==> config.mk <==
export PLATFORM = ihp-sg13g2
export DESIGN_NAME = fifo_rd_ctrl
export DESIGN_NICKNAME = d
export VERILOG_FILES = /design/src/rtl/fifo_pkg.sv /design/src/rtl/gray2bin_conv.sv /design/src/rtl/fifo_rd_ctrl.sv
export SDC_FILE = /design/constraint.sdc
export NUM_CORES = 1
export LEC_CHECK = 0
export BUFFER_PORTS_ARGS = -buffer_cell sg13g2_buf_2
export CELL_PAD_IN_SITES_DETAIL_PLACEMENT = 1
export CELL_PAD_IN_SITES_GLOBAL_PLACEMENT = 2
export CORE_ASPECT_RATIO = 0.7
export CORE_MARGIN = 17
export CORE_UTILIZATION = 35
export DETAILED_ROUTE_END_ITERATION = 8
export GPL_TIMING_DRIVEN = 0
export MAX_ROUTING_LAYER = Metal4
export PLACE_DENSITY = 0.86
export SYNTH_ARGS = -nofsm -noshare
export SYNTH_HDL_FRONTEND = slang
export SYNTH_SLANG_ARGS = --single-unit
==> constraint.sdc <==
create_clock -name r_clk -period 2 [get_ports r_clk]
set_input_delay 0.1 -clock r_clk [delete_from_list [all_inputs] [get_ports r_clk]]
set_output_delay 0.1 -clock r_clk [all_outputs]
set_load 0.02 [all_outputs]
==> src/rtl/fifo_pkg.sv <==
// Shared FIFO pointer helpers: Gray/binary conversion and pointer width.
// Latency: none, pure functions.
// Backpressure: not applicable.
package fifo_pkg;

  // Pointers carry one wrap bit above the address so full and empty differ.
  function automatic int ptr_w(input int aw);
    return aw + 1;
  endfunction

  // Width-agnostic: callers zero-extend into 32 bits and truncate the result.
  function automatic logic [31:0] bin2gray(input logic [31:0] b);
    return b ^ (b >> 1);
  endfunction

  // Each binary bit is the XOR of all Gray bits at or above it.
  function automatic logic [31:0] gray2bin(input logic [31:0] g);
    logic [31:0] b;
    b = g;
    for (int i = 1; i < 32; i++) begin
      b = b ^ (g >> i);
    end
    return b;
  endfunction

endpackage

==> src/rtl/gray2bin_conv.sv <==
// Gray-to-binary converter, XOR-prefix from the MSB down; shared with the write side.
// Latency: combinational.
// Backpressure: not applicable.
module gray2bin_conv #(
  parameter int W = 4
) (
  input  logic [W-1:0] gray,
  output logic [W-1:0] bin
);

  // Ripple the running XOR from the top bit toward bit 0.
  always_comb begin
    bin = '0;
    bin[W-1] = gray[W-1];
    for (int i = W - 2; i >= 0; i--) begin
      bin[i] = bin[i+1] ^ gray[i];
    end
  end

endmodule

==> src/rtl/fifo_rd_ctrl.sv <==
// Read-side FIFO controller: Gray/binary read pointer, empty, level, almost-empty, underflow.
// Latency: rd_ack same cycle; pointers and flags update one r_clk edge after a pop.
// Backpressure: reads are refused (rd_ack=0) while empty; optional sticky underflow via FIFO_RD_UNDERFLOW_EN.
module fifo_rd_ctrl
  import fifo_pkg::*;
#(
  parameter int DEPTH = 8,
  localparam int AW = $clog2(DEPTH)
) (
  input  logic          r_clk,
  input  logic          rst_n,
  input  logic          rd_rq,
  input  logic [AW:0]   rsync_ptr2,
  input  logic [AW:0]   ae_thresh,
  input  logic          underflow_clr,
  output logic [AW-1:0] raddr,
  output logic [AW:0]   rptr,
  output logic          rd_ack,
  output logic          empty,
  output logic          almost_empty,
  output logic [AW:0]   rd_level,
  output logic          underflow
);

  localparam int PW = ptr_w(AW);

  logic [PW-1:0] bin;
  logic [PW-1:0] binnext;
  logic [PW-1:0] graynext;
  logic [PW-1:0] wbin;
  logic [PW-1:0] lvl_next;

  gray2bin_conv #(.W(PW)) u_wptr_conv (
    .gray (rsync_ptr2),
    .bin  (wbin)
  );

  assign rd_ack   = rd_rq & ~empty;
  assign binnext  = bin + PW'(rd_ack);
  assign graynext = PW'(bin2gray(32'(binnext)));
  // Level is measured against the delayed write pointer, so it can only under-report.
  assign lvl_next = wbin - binnext;
  assign raddr    = bin[AW-1:0];

  // Pointer, empty, level and almost-empty registers; all track the post-pop pointer.
  always_ff @(posedge r_clk) begin
    if (!rst_n) begin
      bin          <= '0;
      rptr         <= '0;
      empty        <= 1'b1;
      rd_level     <= '0;
      almost_empty <= 1'b1;
    end else begin
      bin          <= binnext;
      rptr         <= graynext;
      empty        <= (graynext == rsync_ptr2);
      rd_level     <= lvl_next;
      almost_empty <= (lvl_next <= ae_thresh);
    end
  end

`ifdef FIFO_RD_UNDERFLOW_EN
  logic underflow_q;

  // Sticky underflow: a refused request sets it, clear only wins when no new set.
  always_ff @(posedge r_clk) begin
    if (!rst_n) begin
      underflow_q <= 1'b0;
    end else if (rd_rq & empty) begin
      underflow_q <= 1'b1;
    end else if (underflow_clr) begin
      underflow_q <= 1'b0;
    end
  end

  assign underflow = underflow_q;
`else
  logic unused_underflow_clr;

  assign unused_underflow_clr = underflow_clr;
  assign underflow            = 1'b0;
`endif

endmodule
* Yosys cells after proc, flatten, opt, wreduce, memory -nomap -nowiden *
Index checks and enable logic that the tools add are counted.

storage, ports and cells
  register bits = 14
  input bits = 12
  output and inout port bits = 15
  word-level logic and storage cells = 15

cells by class
  add/subtract/negate cells = 2
  order comparisons = 1
  equality and inequality tests = 1
  bitwise operators = 6

operator list
  operator                                count
  4-bit by 1-bit adder with 4-bit output  1
  4-bit equality test                     1
  4-bit less-or-equal comparator          1
  4-bit subtractor                        1
  4-bit by 3-bit XOR with 4-bit output    1
  1-bit XOR                               3
  1-bit bitwise AND                       1
  1-bit inverter                          1

* Depth between registers and ports, before layout *
Gate-level depths: netlist (run 1).

  depth in word-level cells = 5
  mapped depth = 11
  depth with buffers taken out = 9

* By module *
From an unflattened synthesis (run 1), not the netlist that was laid out.

second synthesis, totals
  cells, all modules = 123
  area total of the unflattened synthesis = 1816.1 um^2

modules (own cells, without submodules)
  module         instances  cells each  area an instance (um^2)  sequential area each (um^2)
  fifo_rd_ctrl   1          118         1750.8                   636.9
  gray2bin_conv  1          5           65.3                     0.0

* Least setup slack after synthesis (run 1) *
OpenSTA, ideal clock, no wires.

  path kind = register to register
  from = reg empty
  to = reg almost_empty
  library setup time = 0.126 ns
  arrival time = 1.462 ns
  data required time = 1.874 ns
  path slack = 0.412 ns
  cell stages (with the launch flop) = 12
  buffers on the path = 2
  clock period less this slack = 1.588 ns
  cells stage by stage = dfrbpq_1 -> nand2b_1 -> buf_4 -> inv_2 -> buf_1 -> nand2_1 -> nand4_1 -> nand4_1 -> and4_2 -> nand3_1 -> a22oi_1 -> nor4_2

on the way
  word-level cells in the longest chain between the ends = 5

ends and longest elaborated chain
  item                                    line                source
  start, declared                         fifo_rd_ctrl.sv:19  output logic empty,
  start signal, assigned                  fifo_rd_ctrl.sv:56  empty <= (graynext == rsync_ptr2);
  1-bit inverter                          fifo_rd_ctrl.sv:38  assign rd_ack = rd_rq & ~empty;
  1-bit bitwise AND                       fifo_rd_ctrl.sv:38
  named net rd_ack                        fifo_rd_ctrl.sv:18  output logic rd_ack,
  4-bit by 1-bit adder with 4-bit output  fifo_rd_ctrl.sv:39  assign binnext = bin + PW'(rd_ack);
  4-bit subtractor                        fifo_rd_ctrl.sv:42  assign lvl_next = wbin - binnext;
  4-bit less-or-equal comparator          fifo_rd_ctrl.sv:58  almost_empty <= (lvl_next <= ae_thresh);
  end signal, assigned                    fifo_rd_ctrl.sv:58
  end, declared                           fifo_rd_ctrl.sv:20  output logic almost_empty,

The timed path passes the listed nets, and every way through them passes these cells.
A chain may end at the register's enable or synchronous reset.

* Final worst setup path (run 1) *
  from = reg bin[0]
  to = reg almost_empty

on the way
  word-level cells in the longest chain between the ends = 3

ends and longest elaborated chain
  item                                    line                source
  start, declared                         fifo_rd_ctrl.sv:27  logic [PW-1:0] bin;
  start signal, assigned                  fifo_rd_ctrl.sv:54  bin <= binnext;
  4-bit by 1-bit adder with 4-bit output  fifo_rd_ctrl.sv:39
  4-bit subtractor                        fifo_rd_ctrl.sv:42
  4-bit less-or-equal comparator          fifo_rd_ctrl.sv:58

No other way between the ends.

==> results of run 1 <==
==> power by group <==
| group | total (mW) | switching, mW | internal [mW] |
|---|---|---|---|
| logic | 0.186 | 0.102 | 0.0836 |
| registers | 0.377 | 0.00354 | 0.374 |
| clock network | 0.112 | 0.0549 | 0.0569 |
==> Yosys cell counts (2+ instances only) <==
cell,instances,area share
nand2_1,6,0.021
nand3_1,8,0.035
nand4_1,4,0.021
inv_1,5,0.013
nor2_1,23,0.080
nor4_1,2,0.010
o21ai_1,8,0.035
xnor2_1,12,0.083
xor2_1,5,0.035
nand2b_1,9,0.039
dfrbpq_1,13,0.30
or3_1,2,0.012
buf_8,2,0.023
and2_1,4,0.017
nor3_1,3,0.013
a21oi_1,7,0.030
a22oi_1,3,0.016
buf_4,4,0.028
buf_1,5,0.017
a221oi_1,4,0.028
mux2_1,6,0.052
nor2b_1,5,0.022
==> flip-flops by register name (all words and copies together), names as in the netlist <==
name          cells
rd_level          4
empty             1
bin               4
rptr              3
almost_empty      1
==> cell usage in the layout (no fill, tap or decap), types with 5 or more instances in the layout <==
master    count
tiehi        13
a21oi_1       7
inv_1         6
buf_2        29
nand2_1       6
mux2_1        6
buf_1        10
dfrbpq_1     13
nor2b_1       5
nor2_1       23
nand3_1       8
buf_4         9
o21ai_1       8
xor2_1        5
xnor2_1      12
nand2b_1      9
==> per-stage QoR <==
stage                     power (mW)  utilization  cell area (sq um)  setup WS (ps)  hold WS (ps)
after detailed placement       0.562        0.444               2470          -12.8           298
after floorplan                0.504            -               2180            412           173
final                          0.675        0.459               2560            177           115
after CTS                      0.678        0.455               2540           39.3           108
after global routing           0.712        0.459               2560           9.00           128
after global placement         0.551        0.431               2400           79.5           298
==> critical path, delay by kind of cell (launching register included) <==
kind            cells  cell delay, ps
mux                 1             140
simple gates        4             500
compound gates      3             430
buf+inv             4             430
flops               1             190
==> path summary, 6_finish.rpt <==
path | from | end | slack, ps | cells past startpoint
worst max-delay path | bin[0] | almost_empty | 180 | 12
worst min-delay path | rst_n | empty | 120 | 2
worst max register to register | bin[0] | almost_empty | 180 | 12
worst min register to register | bin[3] | bin[3] | 430 | 3
==> cell type report <==
cell class | count | area share
multi-input combinational | 119 | 0.495
clock buffer | 3 | 0.0170
buffer | 11 | 0.0560
clock inverter | 1 | 0.00213
tie | 14 | 0.0397
timing repair buffer | 36 | 0.128
sequential | 13 | 0.249
inverter | 6 | 0.0135
==> what timing repair did <==
item,in CTS,in global routing
cloned,0,0
endpoints found under the hold margin,0,0
endpoints found under the setup margin,1,2
setup buffers,1,1
resized for setup,0,7
pin swaps,1,3
==> metal layers <==
layer,vias to the layer above,share of wire,routed length (um)
Metal5,-,0,0
Metal2,503,0.55,2630
Metal1,612,-,-
Metal3,14,0.44,2130
Metal4,0,0.011,52
==> logic make-up (layout without fill, tap and decap cells) <==
family	count (synthesis)	count (layout)	share of synthesized area
mux	7	7	0.0615
simple gates	71	71	0.305
xor+xnor	17	17	0.118
compound gates	24	24	0.121
other cells	2	14	0.00693
buf+inv	17	57	0.0840
flops	13	13	0.304
==> impl_metrics.env, run 1 <==
export IMPL_pin_count=27
export IMPL_vias=1129
export IMPL_cts_sinks=13
export IMPL_routedWlPerCell_um=23.7
export IMPL_regArea_sq_um=637
export IMPL_totalWireLength_um=4810
export IMPL_cts_max_level=1
export IMPL_synth_avg_cell_area_sq_um=13.9
export IMPL_p_leak_nw=180
export IMPL_setup_viol=0
export IMPL_drtIter0Drc=47
export IMPL_grt_use_metal4=0
export IMPL_fp_dieArea_sq_um=12500
export IMPL_yosys_warnings=1
export IMPL_cts_tree="done"
export IMPL_nets=216
export IMPL_antenna_left=0
export IMPL_nFillCells=426
export IMPL_max_slew_worst_pin_slew_ps=430
export IMPL_ctsHoldBuffers=0
export IMPL_relSlewSlack=0.829
export IMPL_max_freq_mhz=549
export IMPL_clock_latency_ps=170
export IMPL_arrival_ps=1870
export IMPL_busiest_layer="Metal2"
export IMPL_period_minus_slack_ps=1820
export IMPL_drive_gt1_frac=0.227
export IMPL_ys_seq_area_frac=0.304
export IMPL_multiInputGateArea_sq_um=1270
export IMPL_max_stage_delay_ps=210
export IMPL_hold_viol_final=0
export IMPL_grt_ovfl_total=0
export IMPL_gr_usage_metal2=0.139
export IMPL_ys_seq_elements=13
export IMPL_nWellTaps=0
export IMPL_critPathKind="reg2reg"
export IMPL_grt_pass1_wl_um=7960
export IMPL_crit_fanout=8
export IMPL_area_growth_pct=22.2
export IMPL_crit_path_end_kind="flop"
export IMPL_irDropWorstVdd_mv=2.06
export IMPL_final_period_utilization=0.911
export IMPL_cts_buffers=3
export IMPL_grt_usage=0.0768
export IMPL_die_width_um=126
export IMPL_drc=0
export IMPL_dr_pass1_iters=4
export IMPL_grtUsagemetal3=0.0874
export IMPL_grt_pass1_vias=1277
export IMPL_diodes=0
export IMPL_grt_max_degree=9
export IMPL_status="finished, final reports clean"
export IMPL_rows=16
export IMPL_start_util=0.376
export IMPL_synth_ff_type="dfrbpq_1"
export IMPL_rsz0062_at_grt="false"
export IMPL_drv_cap=0
export IMPL_vias_per_cell=5.56
export IMPL_dp_cells=197
export IMPL_root_buffer="buf_4"
export IMPL_die_h_um=98.7
export IMPL_start_kind="flop"
export IMPL_synthCells=151
export IMPL_core_sq_um=5570
export IMPL_synth_distinct_cells=33
export IMPL_antenna_found_initial=0
export IMPL_drv_fanout=0
export IMPL_synth_area_sq_um=2100
export IMPL_cp_cell_sequence="buf_4, buf_2, buf_2, buf_4, nand2_1, mux2_1, nor2b_1, o21ai_1, nand4_1, o21ai_1, a22oi_1, nor4_2"
export IMPL_drv_slew=0
export IMPL_critPathRequiredTime_ps=2040
export IMPL_place_gp_congestion=0.575
export IMPL_clockBufferDepth=2
export IMPL_worst_path_max_delay_cell="nand4_1"
export IMPL_path_clk_slew_ps=50
export IMPL_dp_hpwl_um=3990
export IMPL_io_buffers=24
export IMPL_power_density_nw_per_um2=264
export IMPL_layoutNonFillerInstCount=203
export IMPL_fin_setup_tns_ps=0
export IMPL_final_setup_skew_ps=4.17
export IMPL_hp_class="in2reg"
No activity file was read; power rests on OpenSTA's default activity.
==> inputs of run 2 (changes only) <==
--- a/config.mk
+++ b/config.mk
@@ -9,7 +9,6 @@
 export CELL_PAD_IN_SITES_DETAIL_PLACEMENT = 1
 export CELL_PAD_IN_SITES_GLOBAL_PLACEMENT = 2
 export CORE_ASPECT_RATIO = 0.7
-export CORE_MARGIN = 17
 export CORE_UTILIZATION = 35
 export DETAILED_ROUTE_END_ITERATION = 8
 export GPL_TIMING_DRIVEN = 0
==> run 2 against run 1 <==
Compared with the run above:
- combinational power barely moved
- clock-buffer cell count did not move
- setup slack improved by 2.0 ps
- utilization is 0.065 points lower
- clock power is 8% higher
- critical path depth stayed put
- global-route usage decreased by 0.21 points
- sequential power about the same
- register-to-register slack about the same
- total power grew 1.3%
- final cell count fell by 0.49%
- critical path type unchanged
==> impl_metrics.env, run 2 (synthesized netlist as in run 1, its figures left out) <==
export IMPL_totalWireLength_um=4700
export IMPL_dp_cells=197
export IMPL_root_buffer="buf_4"
export IMPL_hold_viol_final=0
export IMPL_crit_path_end_kind="flop"
export IMPL_path_clk_slew_ps=60
export IMPL_grt_max_degree=9
export IMPL_rr_worst_depth=12
export IMPL_drtIter0Drc=36
export IMPL_pin_count=27
export IMPL_wl_metal2_um=2440
export IMPL_dr_pass1_iters=4
export IMPL_min_from="rst_n"
export IMPL_r2r_slack_ps=180
export IMPL_max_stage_delay_ps=200
export IMPL_swShare=0.249
export IMPL_wl_metal3_um=2220
export IMPL_clock_latency_ps=180
export IMPL_final_cell_mix="buf_2 (27), nor2_1 (22), dfrbpq_1 (13), tiehi (13), xnor2_1 (12)"
export IMPL_drc=0
export IMPL_metal4_length_um=27
export IMPL_io_buffers=24
export IMPL_drive_gt1_frac=0.228
export IMPL_crit_fanout=8
export IMPL_routedWlPerCell_um=23.3
export IMPL_final_period_utilization=0.910
export IMPL_rows=16
export IMPL_reg2reg_from="bin[0]"
export IMPL_area_growth_pct=22.0
export IMPL_fp_dieArea_sq_um=12700
export IMPL_drv_cap=0
export IMPL_status="finished, final reports clean"
export IMPL_internal_power_mw=0.513
export IMPL_drv_slew=0
export IMPL_min_path_cells=2
export IMPL_cts_max_level=1
export IMPL_dp_hpwl_um=3960
export IMPL_p_leak_nw=181
export IMPL_clockBufferDepth=2
export IMPL_period_minus_slack_ps=1820
export IMPL_critPathRequiredTime_ps=2040
export IMPL_final_setup_skew_ps=4.91
export IMPL_core_sq_um=5570
export IMPL_regArea_sq_um=637
export IMPL_start_util=0.376
export IMPL_nWellTaps=0
export IMPL_worst_path_max_delay_cell="dfrbpq_1"
export IMPL_cts_buffers=3
export IMPL_nets=215
export IMPL_p_sw_mw=0.170
export IMPL_power_share_combinational=0.272
export IMPL_start_kind="flop"
export IMPL_relSlewSlack=0.832
export IMPL_irDropWorstVdd_mv=1.46
export IMPL_final_common_cell="buf_2"
export IMPL_place_gp_congestion=0.575
export IMPL_antenna_found_initial=0
export IMPL_critPathKind="reg2reg"
export IMPL_cts_tree="done"
export IMPL_antenna_left=0
export IMPL_vias_per_cell=5.61
export IMPL_arrival_ps=1860
export IMPL_grt_pass1_wl_um=7700
export IMPL_hold_path_end="bin[2]"
export IMPL_die_h_um=99.7
export IMPL_top_regs="bin: 4 flops, rd_level: 4 flops, rptr: 3 flops"
export IMPL_nFillCells=415
export IMPL_drv_fanout=0
export IMPL_vias=1133
export IMPL_max_slew_worst_pin_slew_ps=422
export IMPL_grt_ovfl_total=0
export IMPL_hold_slack_ps=123
export IMPL_grt_pass1_vias=1258
export IMPL_max_freq_mhz=549
export IMPL_multiInputGateArea_sq_um=1280
export IMPL_hp_class="in2reg"
export IMPL_pwr_share_seq=0.551
export IMPL_cp_cell_sequence="buf_4, buf_2, buf_1, buf_4, nand2_1, mux2_1, nor2b_1, o21ai_1, nand4_1, o21ai_1, a22oi_1, nor4_2"
export IMPL_power_density_nw_per_um2=267
export IMPL_diodes=0
export IMPL_grt_usage=0.0746
export IMPL_cts_sinks=13
export IMPL_setup_viol=0
export IMPL_worstReg2RegEnd="almost_empty"
export IMPL_die_width_um=127
export IMPL_layoutNonFillerInstCount=202
export IMPL_p_clk_frac=0.177
==> run 2: power groups by stage <==
stage	Combinational, mW	Sequential [mW]	Clock (mW)
final	0.186	0.377	0.121
after global routing	0.206	0.377	0.134
after CTS	0.183	0.377	0.124
after detailed placement	0.180	0.382	0
after global placement	0.170	0.382	0
after floorplan	0.110	0.394	0
==> run 2: metrics by stage <==
stage          instance area [sq um]  TNS [ps]  setup slack, ps  power [mW]   util
2_1_floorplan                   2180         0              412       0.504      -
3_3_place_gp                    2400         0             65.5       0.551  0.431
3_5_place_dp                    2470         0             11.3       0.562  0.444
4_1_cts                         2540         0             59.0       0.684  0.455
5_1_grt                         2560    -0.728           -0.728       0.718  0.459
6_report                        2560         0              179       0.684  0.459
==> run 2: worst max-delay path by stage <==
stage                   from           end  slack, ps  cells after the start
6_report              bin[0]  almost_empty        180                     12
5_1_grt               bin[0]  almost_empty       -0.7                     12
2_1_floorplan          empty  almost_empty        410                     11
3_3_place_gp   rsync_ptr2[2]  almost_empty         70                      9
4_1_cts                empty  almost_empty         60                     14
3_5_place_dp           empty  almost_empty         10                     13
==> run 2: final cells by class <==
type,count,share of cell area
plain buffers,11,0.0554
clock buffers,3,0.0170
clock inverters,1,0.00213
inverters,6,0.0135
multi-input cells,119,0.499
flip-flops and latches,13,0.249
tie cells,14,0.0397
repair buffers,35,0.124
==> run 2: worst max-delay path, delay by kind of cell (launching register included) <==
kind                   cells  cell delay, ps
AO/OA/AOI/OAI              3             390
buffers and inverters      4             470
multiplexers               1             140
AND/OR/NAND/NOR            4             500
flip-flops                 1             200
==> run 2: metal layers <==
layer	up-vias	share of wire	global-route usage
Metal3	8	0.47	0.0867
Metal5	-	0	-
Metal2	516	0.52	0.133
Metal4	0	0.0057	0
Metal1	609	-	-
==> run 2: what timing repair did <==
action                                  in CTS  in global routing
hold endpoints to repair                     0                  0
setup buffers                                1                  0
endpoints found under the setup margin       1                  2
hold buffers                                 0                  0
pin swaps                                    1                  2
resized for setup                            0                  7
==> inputs of run 3 (changes only) <==
--- a/config.mk
+++ b/config.mk
@@ -5,15 +5,15 @@
 export SDC_FILE = /design/constraint.sdc
 export NUM_CORES = 1
 export LEC_CHECK = 0
+export ABC_AREA = 1
 export BUFFER_PORTS_ARGS = -buffer_cell sg13g2_buf_2
 export CELL_PAD_IN_SITES_DETAIL_PLACEMENT = 1
 export CELL_PAD_IN_SITES_GLOBAL_PLACEMENT = 2
-export CORE_ASPECT_RATIO = 0.7
-export CORE_UTILIZATION = 35
+export CORE_UTILIZATION = 31
 export DETAILED_ROUTE_END_ITERATION = 8
 export GPL_TIMING_DRIVEN = 0
 export MAX_ROUTING_LAYER = Metal4
-export PLACE_DENSITY = 0.86
+export PLACE_DENSITY = 0.84
 export SYNTH_ARGS = -nofsm -noshare
 export SYNTH_HDL_FRONTEND = slang
 export SYNTH_SLANG_ARGS = --single-unit
==> run 3 against run 2 <==
Compared with the run above:
- critical path depth decreased by 2
- final cell count decreased by 28%
- largest power group unchanged
- largest cell class unchanged
- critical path type unchanged
- clock-buffer cell count unchanged
- synthesized cell count decreased by 30%
- utilization decreased by 4.7 points
==> impl_metrics.env, run 3 <==
export IMPL_final_common_cell="buf_2"
export IMPL_crit_fanout=6
export IMPL_p_clk_frac=0.152
export IMPL_ys_seq_elements=13
export IMPL_metal4_length_um=32
export IMPL_diodes=0
export IMPL_vias=685
export IMPL_top_regs="bin: 4 flops, rd_level: 4 flops, rptr: 3 flops"
export IMPL_synthCells=105
export IMPL_hold_viol_final=0
export IMPL_cts_buffers=3
export IMPL_power_mw=0.582
export IMPL_crit_path_end_kind="flop"
export IMPL_postCtsSetupRepairBufs=0
export IMPL_power_share_combinational=0.203
export IMPL_nWellTaps=0
export IMPL_die_h_um=103
export IMPL_drtIter0Drc=22
export IMPL_routedWlPerCell_um=19.0
export IMPL_regArea_sq_um=637
export IMPL_clockBufferDepth=2
export IMPL_synth_avg_cell_area_sq_um=13.8
export IMPL_antenna_left=0
export IMPL_die_width_um=103
export IMPL_drv_fanout=0
export IMPL_grt_ovfl_total=0
export IMPL_setup_viol=0
export IMPL_root_buffer="buf_2"
export IMPL_yosys_warnings=1
export IMPL_drc=0
export IMPL_swShare=0.229
export IMPL_pwr_share_seq=0.646
export IMPL_drive_gt1_frac=0.260
export IMPL_final_cell_area_sq_um=1790
export IMPL_multiInputGateArea_sq_um=682
export IMPL_post_cts_resized=0
export IMPL_grt_pass1_vias=751
export IMPL_area_growth_pct=23.9
export IMPL_critPathRequiredTime_ps=2070
export IMPL_grt_pass1_wl_um=4530
export IMPL_ys_seq_area_frac=0.441
export IMPL_synthTopCellsByArea="dfrbpq_1 (44%), nand2_1 (11%), xnor2_1 (11%)"
export IMPL_path_clk_slew_ps=80
export IMPL_fp_dieArea_sq_um=10700
export IMPL_relSlewSlack=0.887
export IMPL_rr_worst_depth=10
export IMPL_arrival_ps=1490
export IMPL_rows=17
export IMPL_nets=159
export IMPL_status="finished, final reports clean"
export IMPL_synth_commonest_cells="nand2_1 (22), nand3_1 (15), dfrbpq_1 (13), inv_1 (13), xnor2_1 (11)"
export IMPL_drv_cap=0
export IMPL_synth_top_cell_area_share=0.441
export IMPL_path_depth=10
export IMPL_grt_max_degree=9
export IMPL_utilization=0.411
export IMPL_cp_num_buf_inv=0
export IMPL_max_freq_mhz=706
export IMPL_critPathKind="reg2reg"
export IMPL_power_density_nw_per_um2=325
export IMPL_final_setup_skew_ps=5.41
export IMPL_synth_area_sq_um=1440
export IMPL_yosysTopAreaCell="dfrbpq_1"
export IMPL_io_buffers=24
export IMPL_totalWireLength_um=2770
export IMPL_wl_metal3_um=1070
export IMPL_p_leak_nw=152
export IMPL_start_util=0.332
export IMPL_hp_class="in2reg"
export IMPL_clock_latency_ps=180
export IMPL_antenna_found_initial=0
export IMPL_synthMostInstantiatedCell="nand2_1"
export IMPL_pin_count=27
export IMPL_place_gp_congestion=0.581
export IMPL_irDropWorstVdd_mv=2.30
export IMPL_wl_metal2_um=1660
export IMPL_fin_setup_tns_ps=0
export IMPL_dr_pass1_iters=4
export IMPL_start_kind="flop"
export IMPL_drv_slew=0
export IMPL_cts_sinks=13
export IMPL_ctsHoldBuffers=0
export IMPL_max_slew_worst_pin_slew_ps=284
export IMPL_period_minus_slack_ps=1420
export IMPL_max_stage_delay_ps=260
export IMPL_p_sw_mw=0.133
export IMPL_internal_power_mw=0.449
export IMPL_cp_top_family="simple AND/OR/NAND/NOR gates"
export IMPL_dp_hpwl_um=2360
export IMPL_min_path_cells=2
export IMPL_grt_usage=0.0554
export IMPL_worst_path_max_delay_cell="xor2_1"
export IMPL_vias_per_cell=4.69
export IMPL_rsz0062_at_grt="false"
export IMPL_nFillCells=337
export IMPL_synth_ff_type="dfrbpq_1"
export IMPL_cts_tree="done"
export IMPL_final_cell_mix="buf_2 (27), nand2_1 (22), nand3_1 (15), inv_1 (14)"
export IMPL_synth_distinct_cells=19
export IMPL_cp_cell_sequence="nand3_1, xor2_1, xnor2_1, nand2_2, nand2_2, nand2_2, nand3_1, nand3_1, nand2_1, nand2_1"
export IMPL_cts_max_level=1
export IMPL_core_sq_um=4350
export IMPL_placed_cell_area_sq_um=1760
export IMPL_final_period_utilization=0.708
==> run 3: cell types whose count changed after synthesis, sizes merged, moves of 4 or more <==
cell and change:
nor2 -14, nand2 +23, nand2b -9, mux2 -7, inv +10, a221oi -4, xor2 -4, nor2b -5
nand3 +7, a21oi -5, o21ai -6, buf -9
==> run 3: stage by stage <==
stage	std cells	hold WS [ps]	worst slack, ps
detailed placement	142	254	585
CTS	146	49.6	549
global route	146	61.9	409
floorplan	117	165	725
finish	146	55.5	584
global placement	141	254	623
==> run 3: worst paths after layout <==
path             endpoint    from  slack [ps]
max          almost_empty  bin[0]         580
min                 empty   rst_n          60
max reg2reg  almost_empty  bin[0]         580
min reg2reg       rptr[2]  bin[3]         400
==> run 3: routing by layer <==
metal   vias up  track usage  share of wire
Metal2      280        0.111           0.60
Metal5        -            -              0
Metal3        6       0.0553           0.39
Metal1      399            -              -
Metal4        0            0          0.012
==> run 3: cell families (layout without fill, tap and decap cells) <==
kind of cell | count (synthesis) | in the layout | share of synthesized area
compound gates | 4 | 4 | 0.0289
other cells | 2 | 14 | 0.0101
simple gates | 56 | 56 | 0.323
buf+inv | 18 | 47 | 0.0766
xor+xnor | 12 | 12 | 0.121
flops | 13 | 13 | 0.441
==> run 3: area by class of cell <==
type,instances,area share
clock buffer,3,0.0152
multi-input combinational,72,0.381
tie,14,0.0568
sequential,13,0.356
buffer,2,0.00811
timing repair buffer,25,0.126
clock inverter,1,0.00304
inverter,16,0.0538
==> run 3: power by group through the flow <==
stage | clock network [mW] | registers, mW | logic [mW]
floorplan | 0 | 0.395 | 0.0689
global placement | 0 | 0.383 | 0.118
detailed placement | 0 | 0.384 | 0.120
CTS | 0.0925 | 0.376 | 0.121
global route | 0.101 | 0.376 | 0.134
finish | 0.0882 | 0.376 | 0.118
